$ cat src/rtl/membus_pkg.sv
// Shared definitions for the internal 7-bit-address / 8-bit-data memory bus
// and the SPI frame state machine that masters it.
package membus_pkg;

    localparam int MEMBUS_ADDR_W       = 7;
    localparam int MEMBUS_DATA_W       = 8;
    localparam int MEMBUS_CMD_READ_BIT = 7;

    localparam logic [7:0] CO2_BASE_ADDR   = 8'h10;
    localparam logic [7:0] EMPTY_BASE_ADDR = 8'h40;

    typedef enum logic [1:0] {
        IDLE = 2'd0,
        CMD  = 2'd1,
        RD   = 2'd2,
        WR   = 2'd3
    } frame_state_t;

endpackage

$ cat src/rtl/spi_input_sync.sv
// Synchronises SCK, MOSI and CSN into the system clock domain and derives
// single-cycle edge strobes from the synchronised SCK and CSN.
module spi_input_sync #(
    parameter int SYNC_STAGES = 2
) (
    input  logic clk,
    input  logic rst_n,
    input  logic sck,
    input  logic csn,
    input  logic mosi,
    output logic sck_rise,
    output logic sck_fall,
    output logic csn_fall,
    output logic csn_rise,
    output logic mosi_s,
    output logic csn_s
);

    logic [SYNC_STAGES-1:0] sck_sync;
    logic [SYNC_STAGES-1:0] mosi_sync;
    logic [SYNC_STAGES-1:0] csn_sync;
    logic                   sck_prev;
    logic                   csn_prev;

    // CSN resets to its idle (high) level so reset release never looks like a frame start.
    // NOTE: sequential state uses non-blocking assignments so every flop samples pre-edge values.
    always_ff @(posedge clk or negedge rst_n) begin
        if (!rst_n) begin
            sck_sync  <= '0;
            mosi_sync <= '0;
            csn_sync  <= '1;
            sck_prev  <= 1'b0;
            csn_prev  <= 1'b1;
        end else begin
            sck_sync  <= {sck_sync[SYNC_STAGES-2:0], sck};
            mosi_sync <= {mosi_sync[SYNC_STAGES-2:0], mosi};
            csn_sync  <= {csn_sync[SYNC_STAGES-2:0], csn};
            sck_prev  <= sck_sync[SYNC_STAGES-1];
            csn_prev  <= csn_sync[SYNC_STAGES-1];
        end
    end

    assign mosi_s   = mosi_sync[SYNC_STAGES-1];
    assign csn_s    = csn_sync[SYNC_STAGES-1];
    assign sck_rise =  sck_sync[SYNC_STAGES-1] & ~sck_prev;
    assign sck_fall = ~sck_sync[SYNC_STAGES-1] &  sck_prev;
    assign csn_rise =  csn_s & ~csn_prev;
    assign csn_fall = ~csn_s &  csn_prev;

endmodule

$ cat src/rtl/spi_to_memory_bus.sv
// SPI mode-0 slave that masters the internal memory bus (read/write with prefetch).
// Define SPI_ADDR_AUTOINC_EN to auto-increment the address after every data byte.
module spi_to_memory_bus
    import membus_pkg::*;
#(
    parameter int         SYNC_STAGES = 2,
    parameter logic [7:0] CMD_FILL    = 8'h00,
    parameter bit         ZERO_ON_Z   = 1'b1
) (
    input  logic                     clk_i,
    input  logic                     rst_n_i,
    input  logic                     SPI_SCK,
    input  logic                     SPI_CSN,
    input  logic                     SPI_MOSI,
    output logic                     SPI_MISO,
    output logic                     membus_read_req_o,
    output logic                     membus_write_req_o,
    output logic [MEMBUS_ADDR_W-1:0] membus_addr_o,
    output logic [MEMBUS_DATA_W-1:0] membus_data_o,
    input  logic [MEMBUS_DATA_W-1:0] membus_data_i,
    output logic                     busy_o
);

    frame_state_t state, next_state;

    logic                     sck_rise, sck_fall, csn_fall, csn_rise, mosi_s, csn_s;
    logic [2:0]               bit_cnt;
    logic [MEMBUS_DATA_W-2:0] rx;
    logic [MEMBUS_DATA_W-1:0] rx_byte;
    logic [MEMBUS_DATA_W-1:0] tx;
    logic                     capture_q;
    logic                     miso_q;
    logic                     last_bit;

`ifdef SPI_ADDR_AUTOINC_EN
    function automatic logic [MEMBUS_ADDR_W-1:0] next_addr(input logic [MEMBUS_ADDR_W-1:0] a);
        return MEMBUS_ADDR_W'(a + 1'b1);
    endfunction
`else
    function automatic logic [MEMBUS_ADDR_W-1:0] next_addr(input logic [MEMBUS_ADDR_W-1:0] a);
        return a;
    endfunction
`endif

    // Unaddressed slaves float the bus; never let Z/X reach the host.
    function automatic logic [MEMBUS_DATA_W-1:0] scrub(input logic [MEMBUS_DATA_W-1:0] d);
        logic [MEMBUS_DATA_W-1:0] v;
        for (int i = 0; i < MEMBUS_DATA_W; i++)
            v[i] = ZERO_ON_Z ? (d[i] === 1'b1) : d[i];
        return v;
    endfunction

    spi_input_sync #(.SYNC_STAGES(SYNC_STAGES)) u_sync (
        .clk      (clk_i),
        .rst_n    (rst_n_i),
        .sck      (SPI_SCK),
        .csn      (SPI_CSN),
        .mosi     (SPI_MOSI),
        .sck_rise (sck_rise),
        .sck_fall (sck_fall),
        .csn_fall (csn_fall),
        .csn_rise (csn_rise),
        .mosi_s   (mosi_s),
        .csn_s    (csn_s)
    );

    assign rx_byte  = {rx, mosi_s};
    assign last_bit = sck_rise && !csn_s && (bit_cnt == 3'd7);
    assign busy_o   = ~csn_s;
    assign SPI_MISO = miso_q;

    always_ff @(posedge clk_i or negedge rst_n_i) begin
        if (!rst_n_i) state <= IDLE;
        else          state <= next_state;
    end

    // NOTE: next_state takes a default first so no path leaves it unassigned (no latch).
    always_comb begin
        next_state = state;
        case (state)
            IDLE:    if (csn_fall) next_state = CMD;
            CMD: begin
                if (csn_rise)      next_state = IDLE;
                else if (last_bit) next_state = rx_byte[MEMBUS_CMD_READ_BIT] ? RD : WR;
            end
            RD, WR:  if (csn_rise) next_state = IDLE;
            default: next_state = IDLE;
        endcase
    end

    always_ff @(posedge clk_i or negedge rst_n_i) begin
        if (!rst_n_i) begin
            membus_read_req_o  <= 1'b0;
            membus_write_req_o <= 1'b0;
            membus_addr_o      <= '0;
            membus_data_o      <= '0;
            bit_cnt            <= '0;
            rx                 <= '0;
            tx                 <= '0;
            capture_q          <= 1'b0;
            miso_q             <= 1'b0;
        end else begin
            membus_read_req_o  <= 1'b0;
            membus_write_req_o <= 1'b0;
            capture_q          <= membus_read_req_o;
`ifdef SPI_ADDR_AUTOINC_EN
            if (membus_write_req_o) membus_addr_o <= next_addr(membus_addr_o);
`endif
            if (state == IDLE) begin
                if (csn_fall) begin
                    bit_cnt <= '0;
                    tx      <= {CMD_FILL[6:0], 1'b0};
                    miso_q  <= CMD_FILL[7];
                end
            end else if (csn_rise) begin
                bit_cnt <= '0;
                miso_q  <= CMD_FILL[7];
            end else begin
                // tx holds the bits still to be shown; MISO takes the next one on each falling edge.
                if (sck_fall) begin
                    miso_q <= tx[MEMBUS_DATA_W-1];
                    tx     <= {tx[MEMBUS_DATA_W-2:0], 1'b0};
                end
                if (sck_rise) begin
                    rx      <= rx_byte[MEMBUS_DATA_W-2:0];
                    bit_cnt <= bit_cnt + 3'd1;
                    if (bit_cnt == 3'd7) begin
                        case (state)
                            CMD: begin
                                membus_addr_o     <= rx_byte[MEMBUS_ADDR_W-1:0];
                                membus_read_req_o <= rx_byte[MEMBUS_CMD_READ_BIT];
                            end
                            RD: begin
                                membus_addr_o     <= next_addr(membus_addr_o);
                                membus_read_req_o <= 1'b1;
                            end
                            WR: begin
                                membus_write_req_o <= 1'b1;
                                membus_data_o      <= rx_byte;
                            end
                            default: ;
                        endcase
                    end
                end
            end
            if (capture_q) tx <= scrub(membus_data_i);
        end
    end

endmodule

$ cat config.mk
export PLATFORM = asap7
export DESIGN_NAME = spi_to_memory_bus
export DESIGN_NICKNAME = d
export VERILOG_FILES = /design/src/rtl/membus_pkg.sv /design/src/rtl/spi_input_sync.sv /design/src/rtl/spi_to_memory_bus.sv
export SDC_FILE = /design/constraint.sdc
export NUM_CORES = 1
export LEC_CHECK = 0
export ABC_AREA = 1
export BUFFER_PORTS_ARGS = -buffer_cell BUFx2_ASAP7_75t_R
export CORE_AREA = 1 1 11.5 11.7
export CORNER = TC
export DETAILED_ROUTE_END_ITERATION = 7
export DIE_AREA = 0 0 12.5 12.7
export SYNTH_ARGS = -nofsm -noshare
export SYNTH_HDL_FRONTEND = slang
export SYNTH_SLANG_ARGS = --single-unit
$ cat constraint.sdc
# times in ps, capacitances in fF
create_clock -name clk_i -period 280 [get_ports clk_i]
set_input_delay 28 -clock clk_i [delete_from_list [all_inputs] [get_ports clk_i]]
set_output_delay 28 -clock clk_i [all_outputs]
set_load 2 [all_outputs]
### Yosys cells after proc, flatten, opt, wreduce, memory -nomap -nowiden

Cells that the tools add are included.

| operators by class | value |
|---|---|
| equal/unequal tests | 17 |
| add/subtract/negate cells | 1 |
| reductions and logical operators | 15 |
| muxes and demuxes | 29 |
| bitwise gates (word level) | 10 |

Operator list:

| kind | number |
|---|---|
| two-way mux 8 bit | 5 |
| two-way mux 1 bit | 14 |
| two-way mux 3 bit | 4 |
| AND reduction 5 bit | 2 |
| AND reduction 3 bit | 3 |
| nonzero test 3 bit | 3 |
| case equality test 1 bit (second input constant) | 8 |
| two-way mux 2 bit | 4 |
| inequality test 3 bit (second input constant) | 2 |
| inverter 1 bit | 6 |
| case mux 2 bit (3 select lines) | 1 |
| AND 1 bit | 4 |
| equality test 2 bit (second input constant) | 2 |
| inequality test 2 bit (second input constant) | 2 |
| AND reduction 2 bit | 2 |
| adder 3 x 1 -> 3 bit (second input constant) | 1 |
| equality test 3 bit (second input constant) | 1 |
| inequality test 3 x 1 -> 1 bit (second input constant) | 1 |
| equality test 2 x 1 -> 1 bit (second input constant) | 1 |
| logical AND 1 bit | 2 |
| logical NOT 2 bit | 1 |
| case mux 1 bit (2 select lines) | 1 |
| OR reduction 2 bit | 1 |
| logical NOT 1 bit | 1 |

| storage, ports and cells | value |
|---|---|
| input port bits | 13 |
| register bits after elaboration | 47 |
| output and inout port bits | 19 |
| word-level logic and storage cells | 87 |

### Logic depth before layout (Yosys ltp)

Gate-level depths: netlist of the first run.

| depth | value |
|---|---|
| depth in word-level cells | 7 |
| mapped depth | 8 |
| gate-level depth less buffers | 8 |

### Hierarchy

Synthesis of the first run repeated with hierarchy kept, for this count alone.

| second synthesis, totals | value |
|---|---|
| cell total of the unflattened synthesis | 272 |
| area, all modules | 39.526 sq um |

Modules (own cells, without submodules):

| module | area an instance (sq um) | seq. area each (sq um) | times used | cells an instance |
|---|---|---|---|---|
| spi_to_memory_bus | 35.517 | 14.784 | 1 | 251 |
| spi_input_sync | 4.010 | 3.033 | 1 | 21 |

### Worst setup path after synthesis of the first run

OpenSTA, ideal clock, no wires.

| timing path | value |
|---|---|
| path kind | register -> register |
| from | register state[1] |
| to | register tx[6] |
| buffers on the path | 2 |
| arrival time | 233.9 ps |
| period minus slack after synthesis | 261.5 ps |
| data required time | 252.4 ps |
| library setup time | 27.6 ps |
| stages on the path, launching flop included | 8 |
| setup slack | 18.5 ps |
| path through | DFFASRHQNx1 NAND2x2 BUFx6f OAI21x1 OAI21x1 BUFx6f NAND2x2 OAI21x1 |

| on the way | value |
|---|---|
| cells in the longest elaborated chain, start to end | 3 |
| elaborated cells on any way between the ends | 7 |
| classes of those cells | eq/ne: 2; mux: 2; reduce/logical: 3 |

Ends and longest elaborated chain:

| item | line | RTL |
|---|---|---|
| from (decl) | spi_to_memory_bus.sv:24 | `frame_state_t state, next_state;` |
| from (signal assigned) | spi_to_memory_bus.sv:74 | `else state <= next_state;` |
| logical NOT 2 bit * | spi_to_memory_bus.sv:109 | `if (state == IDLE) begin` |
| inequality test 3 x 1 -> 1 bit (no source line) (tied with other cells) | n/a |  |
| AND reduction 3 bit (no source line) / two-way mux 8 bit (equally long branches) | n/a |  |
| to (signal assigned) | spi_to_memory_bus.sv:112 | `tx <= {CMD_FILL[6:0], 1'b0};` |
| to (signal assigned) | spi_to_memory_bus.sv:122 | `tx <= {tx[MEMBUS_DATA_W-2:0], 1'b0};` |
| to (signal assigned) | spi_to_memory_bus.sv:146 | `if (capture_q) tx <= scrub(membus_data_i);` |
| to (decl) | spi_to_memory_bus.sv:30 | `logic [MEMBUS_DATA_W-1:0] tx;` |

Every way passes the cells marked *; elsewhere a longest branch is shown, timed or not.
A chain may end at the register's enable or synchronous reset.

### Worst setup path in the final report of the first run

| timing path | value |
|---|---|
| from | register bit_cnt[0] |
| to | register membus_addr_o[3] |

| on the way | value |
|---|---|
| cells in the longest elaborated chain, start to end | 2 |

Ends and longest elaborated chain:

| item | line | RTL |
|---|---|---|
| from (decl) | spi_to_memory_bus.sv:27 | `logic [2:0] bit_cnt;` |
| from (signal assigned) | spi_to_memory_bus.sv:126 | `bit_cnt <= bit_cnt + 3'd1;` |
| equality test 3 bit | spi_to_memory_bus.sv:127 | `if (bit_cnt == 3'd7) begin` |
| AND reduction 5 bit (no source line) | n/a |  |
| to (signal assigned) | spi_to_memory_bus.sv:130 | `membus_addr_o <= rx_byte[MEMBUS_ADDR_W-1:0];` |
| to (signal assigned) | spi_to_memory_bus.sv:134 | `membus_addr_o <= next_addr(membus_addr_o);` |
| to (decl) | spi_to_memory_bus.sv:18 | `output logic [MEMBUS_ADDR_W-1:0] membus_addr_o,` |

No other way between the ends.

==> results_dict.tcl, run 1 <==
set metrics [dict create \
    portBuffers 31 \
    yosysUniqueCellTypes 28 \
    seq_area_sq_um 17.8 \
    avgSynthCellArea_sq_um 0.154 \
    dp_slack_ps 19.4 \
    ys.warnings.count 1 \
    nFillCells 557 \
    timing.setup.tns_ps 0 \
    drive_gt1_share_pct 27.8 \
    rsz0062_at_grt "false" \
    ys_seq_elements 47 \
    drtIter0Drc 51 \
    synth-seq-area-share_pct 47.8 \
    ys.flop_type "DFFASRHQNx1" \
    syn2layout_area_growth_pct 21.6 \
    path_class "reg -> reg" \
    diodes 0 \
    cellLeakagePower_nw 29.7 \
    outcome "finished, final reports clean" \
    grt.total_usage_pct 5.03 \
    crit_required_ps 318 \
    timing.slew.headroom_pct 66.2 \
    vias 2254 \
    cts_inserted_buffers 5 \
    place.gp.congestion 0.512 \
    synth_top_area_share_pct 47.8 \
    endpoint_kind "register" \
    grt_pass1_vias 2224 \
    coreArea_sq_um 110 \
    drt_pass1_iterations 3 \
    overflow 0 \
    skew_ps 5.09 \
    cts_tree "done" \
    grt_max_degree 27 \
    finalCritPeriodShare_pct 94.6 \
    die_w_microns 12.5 \
    synth_area_sq_um 37.3 \
    dp_cells 399 \
    synth_commonest_cells "DFFASRHQNx1, INVx1, OAI21x1" \
    fin_crit_ps 265 \
    setup_viol 0 \
    die_area_sq_um 159 \
    ant_nets 0 \
    hold_viol_final 0 \
    rows 39 \
    ios 32 \
    final_core_util_pct 41.3 \
    slew_violations 0 \
    clock_path_buffers 2 \
    hp-class "in -> reg" \
    vdd_ir_drop_max_v 0.00349 \
    postCtsSetupBuffers 0 \
    htreeDepth 2 \
    synth_area_leaders "DFFASRHQNx1, OAI21x1, NAND3x1, NAND2x2, INVx1" \
    vias_per_cell 5.37 \
    multi_input_area_sq_um 16.3 \
    cap_viol_max_count 0 \
    wire_per_inst_microns 1.42 \
    fp.dieH_microns 12.7 \
    cp.arrival_ps 303 \
    fin_nets 356 \
    grt_pass1_wl_microns 1030 \
    stdcell_count 420 \
    start_util_pct 34.0 \
    hpwl_microns 438 \
    ff2ff_setup_slack_ps 15 \
    cts.sinks 47 \
    start_kind "register" \
    tightest_slew_ps 108 \
    clk_transition_reported_paths_ps 39 \
    setup_ws_ps 15.0 \
    drc_errors 0 \
    yosysMostFrequentCell "DFFASRHQNx1" \
    clock_latency_ps 55 \
    post_cts_resized 0 \
    yosys.area.top_type "DFFASRHQNx1" \
    synthCells 242 \
    cp_max_fo 17 \
    fmax_mhz 3770 \
    total_power_mw 0.513 \
    async_reset_ff_share_pct 100 \
    p_per_area_mw_per_mm2 11300 \
    cts_root_buf "BUFx2" \
    wl_microns 597 \
]
## worst max-delay path, stage by stage (launching register included)
cell	delay [ps]
DFFASRHQNx1	82
NOR2x2	25
NAND2x2	23
INVx2	19
NAND3x2	51
OAI21x1	26
NAND2x2	16
## stage by stage
step	hold slack, ps	area [sq um]
floorplan	1.33	39.3
global placement	33.4	43.8
detailed placement	33.5	43.8
CTS	0.298	45.3
global route	3.86	45.4
finish	7.83	45.4
## cells in the final DEF, fill, tap and decap left out, types with 3 or more instances in the layout
cell type	netlist	final
INVx1	42	42
BUFx6f	3	3
OA21x2	3	3
NOR2x2	5	5
NAND2x2	15	15
INVx2	4	4
NAND2x1	21	21
TIEHIx1	1	47
BUFx3	1	6
AO22x1	7	7
DFFASRHQNx1	47	47
NOR2x1	21	21
OAI21x1	31	31
BUFx2	1	52
NAND3x1	15	15
AO21x1	10	10
## where the power goes
group | internal (mW) | switching [mW] | total [mW]
combinational | 0.0832 | 0.163 | 0.246
clock | 0.0219 | 0.0593 | 0.0812
sequential | 0.163 | 0.0225 | 0.185
## final timing paths
path / start / endpoint / cells after the start
worst max-delay path: bit_cnt[0] / membus_addr_o[3] / 6
max in group asynchronous: rst_n_i / u_sync.mosi_sync[0] / 5
worst min-delay path: membus_data_i[2] / tx[2] / 4
worst max register to register: bit_cnt[0] / membus_addr_o[3] / 6
min in group asynchronous: rst_n_i / u_sync.csn_sync[1] / 4
worst min register to register: u_sync.sck_sync[0] / u_sync.sck_sync[1] / 1
## layout make-up
type                       instances  share of cell area, %
clock buffer                       6                  0.964
inverter                          48                   4.88
multi-input combinational        139                   35.8
sequential                        47                   39.3
tap                               78                   5.01
tie                               47                   4.53
timing repair buffer              55                   9.51
## kinds of logic (layout without fill, tap and decap cells)
| kind of cell | Yosys count | after routing | share of synthesized area [%] |
|---|---|---|---|
| other | 1 | 47 | 0.117 |
| and+or+nand+nor | 85 | 85 | 27.1 |
| DFF | 47 | 47 | 47.8 |
| AOI/OAI and AO/OA | 53 | 53 | 16.0 |
| buffers and inverters | 55 | 109 | 8.56 |
| xor gates and xnor gates | 1 | 1 | 0.430 |
## layer usage
layer  share of wire, %  wire length [microns]  up-vias  global-route usage [%]
M4                  5.7                     34       20                    2.00
M7                    0                      0        -                       0
M2                   43                    254     1269                    11.6
M5                  2.0                     12        0                    1.26
M3                   50                    296       61                    9.85
M1                    -                      -      904                       -
M6                    0                      0        0                       0
## what timing repair did
item                                    CTS  global route
hold buffers                             14             1
endpoints found under the setup margin    0             0
hold endpoints to repair                 25             1
## sequential cells by signal (all words and copies together), names as in the netlist
| name | flops |
|---|---|
| membus_data_o | 8 |
| tx | 8 |
| membus_addr_o | 7 |
| rx | 7 |
| bit_cnt | 3 |
| state | 2 |
| u_sync.csn_sync | 2 |
| u_sync.mosi_sync | 2 |
| u_sync.sck_sync | 2 |
| SPI_MISO | 1 |
| capture_q | 1 |
| membus_read_req_o | 1 |
| membus_write_req_o | 1 |
| u_sync.csn_prev | 1 |
| u_sync.sck_prev | 1 |
Power figures use the tool's default switching activity.
==> run 2, diff against run 1 <==
Settings changed: CELL_PAD_IN_SITES_DETAIL_PLACEMENT from default to 1, CELL_PAD_IN_SITES_GLOBAL_PLACEMENT from default to 1, PLACE_DENSITY_LB_ADDON from default to 0.1.
==> results_dict.tcl, run 2 (synthesized netlist as in run 1, its figures left out) <==
set metrics [dict create \
    cts_inserted_buffers 5 \
    cp_max_fo 17 \
    clock_path_buffers 2 \
    max_stage_delay_ps 83 \
    cellLeakagePower_nw 30.8 \
    hp-class "in -> reg" \
    clock_latency_ps 58 \
    drtIter0Drc 51 \
    drt_pass1_iterations 2 \
    portBuffers 31 \
    min_path_cells 4 \
    ios 32 \
    crit_required_ps 321 \
    grt_pass1_wl_microns 1110 \
    ant_nets 0 \
    regToRegEndpoint "membus_addr_o[3]" \
    setup_viol 0 \
    wl_m3_microns 316 \
    crit_path_cell_trace "NOR2x2, NAND2x2, INVx2, NAND3x2, BUFx6f, OAI21x1, NAND2x2" \
    start_util_pct 34.0 \
    rr_startpoint "bit_cnt[0]" \
    wl_m2_microns 281 \
    htreeDepth 2 \
    fin_nets 359 \
    drive_gt1_share_pct 28.8 \
    diodes 0 \
    syn2layout_area_growth_pct 23.3 \
    path_class "reg -> reg" \
    cts.sinks 47 \
    hold_viol_final 0 \
    cp_num_buf_inv 2 \
    start_kind "register" \
    vdd_ir_drop_max_v 0.00366 \
    tightest_slew_ps 117 \
    place.gp.congestion 0.517 \
    rows 39 \
    cts_root_buf "BUFx2" \
    finalCritPeriodShare_pct 90.1 \
    timing.slew.headroom_pct 63.3 \
    clk_transition_reported_paths_ps 43 \
    timing.setup.tns_ps 0 \
    drc_errors 0 \
    ff2ff_setup_slack_ps 28 \
    slowest_stage "DFFASRHQNx1" \
    wl_m4_microns 34 \
    nFillCells 701 \
    endpoint_kind "register" \
    vias 2310 \
    slew_violations 0 \
    fin_crit_ps 252 \
    wire_per_inst_microns 1.52 \
    cpMostUsedCell "NAND2x2" \
    rsz0062_at_grt "false" \
    total_power_mw 0.545 \
    outcome "finished, final reports clean" \
    layout_common_cells "BUFx2, DFFASRHQNx1, TIEHIx1, INVx1, OAI21x1" \
    cap_viol_max_count 0 \
    cp_top_family "flip-flops" \
    hpwl_microns 481 \
    whs_endpoint "tx[4]" \
    path_depth 7 \
    fp.dieH_microns 12.7 \
    post_cts_resized 0 \
    layout_commonest_cell "BUFx2" \
    reg2regPathDepth 7 \
    p_per_area_mw_per_mm2 11800 \
    fmax_mhz 3960 \
    min_from "membus_data_i[4]" \
    reg_top3 "membus_data_o (8), tx (8)" \
    vias_per_cell 5.44 \
    cp.arrival_ps 293 \
    wl_microns 648 \
    grt_pass1_vias 2390 \
    cts_tree "done" \
    coreArea_sq_um 110 \
    overflow 0 \
    grt_max_degree 18 \
    grt.total_usage_pct 5.56 \
    die_area_sq_um 159 \
    skew_ps 6.24 \
    die_w_microns 12.5 \
]
[run 2: changes by cell type in the layout (fill, tap and decap cells not counted)]
cell / before / now
BUFx2: 52 / 51
BUFx8: 0 / 1
BUFx10: 0 / 1
INVx3: 2 / 3
BUFx3: 6 / 9
[run 2: layer usage]
layer	part of all wire [%]	track usage, %	vias to the layer above
M1	-	-	911
M2	43	13.0	1323
M3	49	11.0	55
M4	5.2	1.77	21
M5	2.6	1.57	0
M6	0	0	0
M7	0	0	-
[run 2: worst reg2reg max path, stage by stage (launching register included)]
cell	delay, ps
DFFASRHQNx1	83
NOR2x2	25
NAND2x2	23
INVx2	19
NAND3x2	16
BUFx6f	30
OAI21x1	24
NAND2x2	15
[run 2: area by class of cell]
cell class	instances	area [sq um]	share of cell area, %
flip-flops and latches	47	17.8	38.7
multi-input cells	139	16.3	35.3
repair buffers	58	4.58	9.95
well taps	78	2.27	4.94
inverters	48	2.22	4.82
tie cells	47	2.06	4.47
clock buffers	7	0.744	1.62
clock inverters	1	0.0729	0.158
[run 2: worst max path at each step]
stage	start	to	slack (ps)
final	bit_cnt[0]	membus_addr_o[3]	28
after global routing	bit_cnt[0]	membus_data_o[0]	17
after CTS	bit_cnt[0]	membus_data_o[0]	28
after detailed placement	state[1]	state[1]	32
after global placement	bit_cnt[0]	membus_data_o[0]	32
after floorplan	state[1]	tx[6]	18
[run 2: repair_timing]
item                                   in CTS  in global routing
endpoints found under the hold margin      24                  0
hold buffers                               15                  0
setup buffers                               0                  0
[run 2: where the power goes]
| part | internal (mW) | leakage, nW | switching (mW) |
|---|---|---|---|
| Sequential | 0.162 | 7.10 | 0.0221 |
| Clock | 0.0466 | 0.964 | 0.0655 |
| Combinational | 0.0833 | 22.8 | 0.165 |
[run 2: stage by stage]
step | instances | utilization (%) | hold slack [ps] | worst slack (ps) | instance area [sq um]
global placement | 402 | 40.2 | 33.4 | 31.9 | 44.1
floorplan | 288 | - | 1.33 | 18.5 | 39.3
finish | 425 | 41.9 | 4.45 | 27.7 | 46.0
CTS | 425 | 41.9 | 2.28 | 28.0 | 46.0
global route | 425 | 41.9 | 1.03 | 16.7 | 46.0
detailed placement | 402 | 40.2 | 33.5 | 31.7 | 44.1
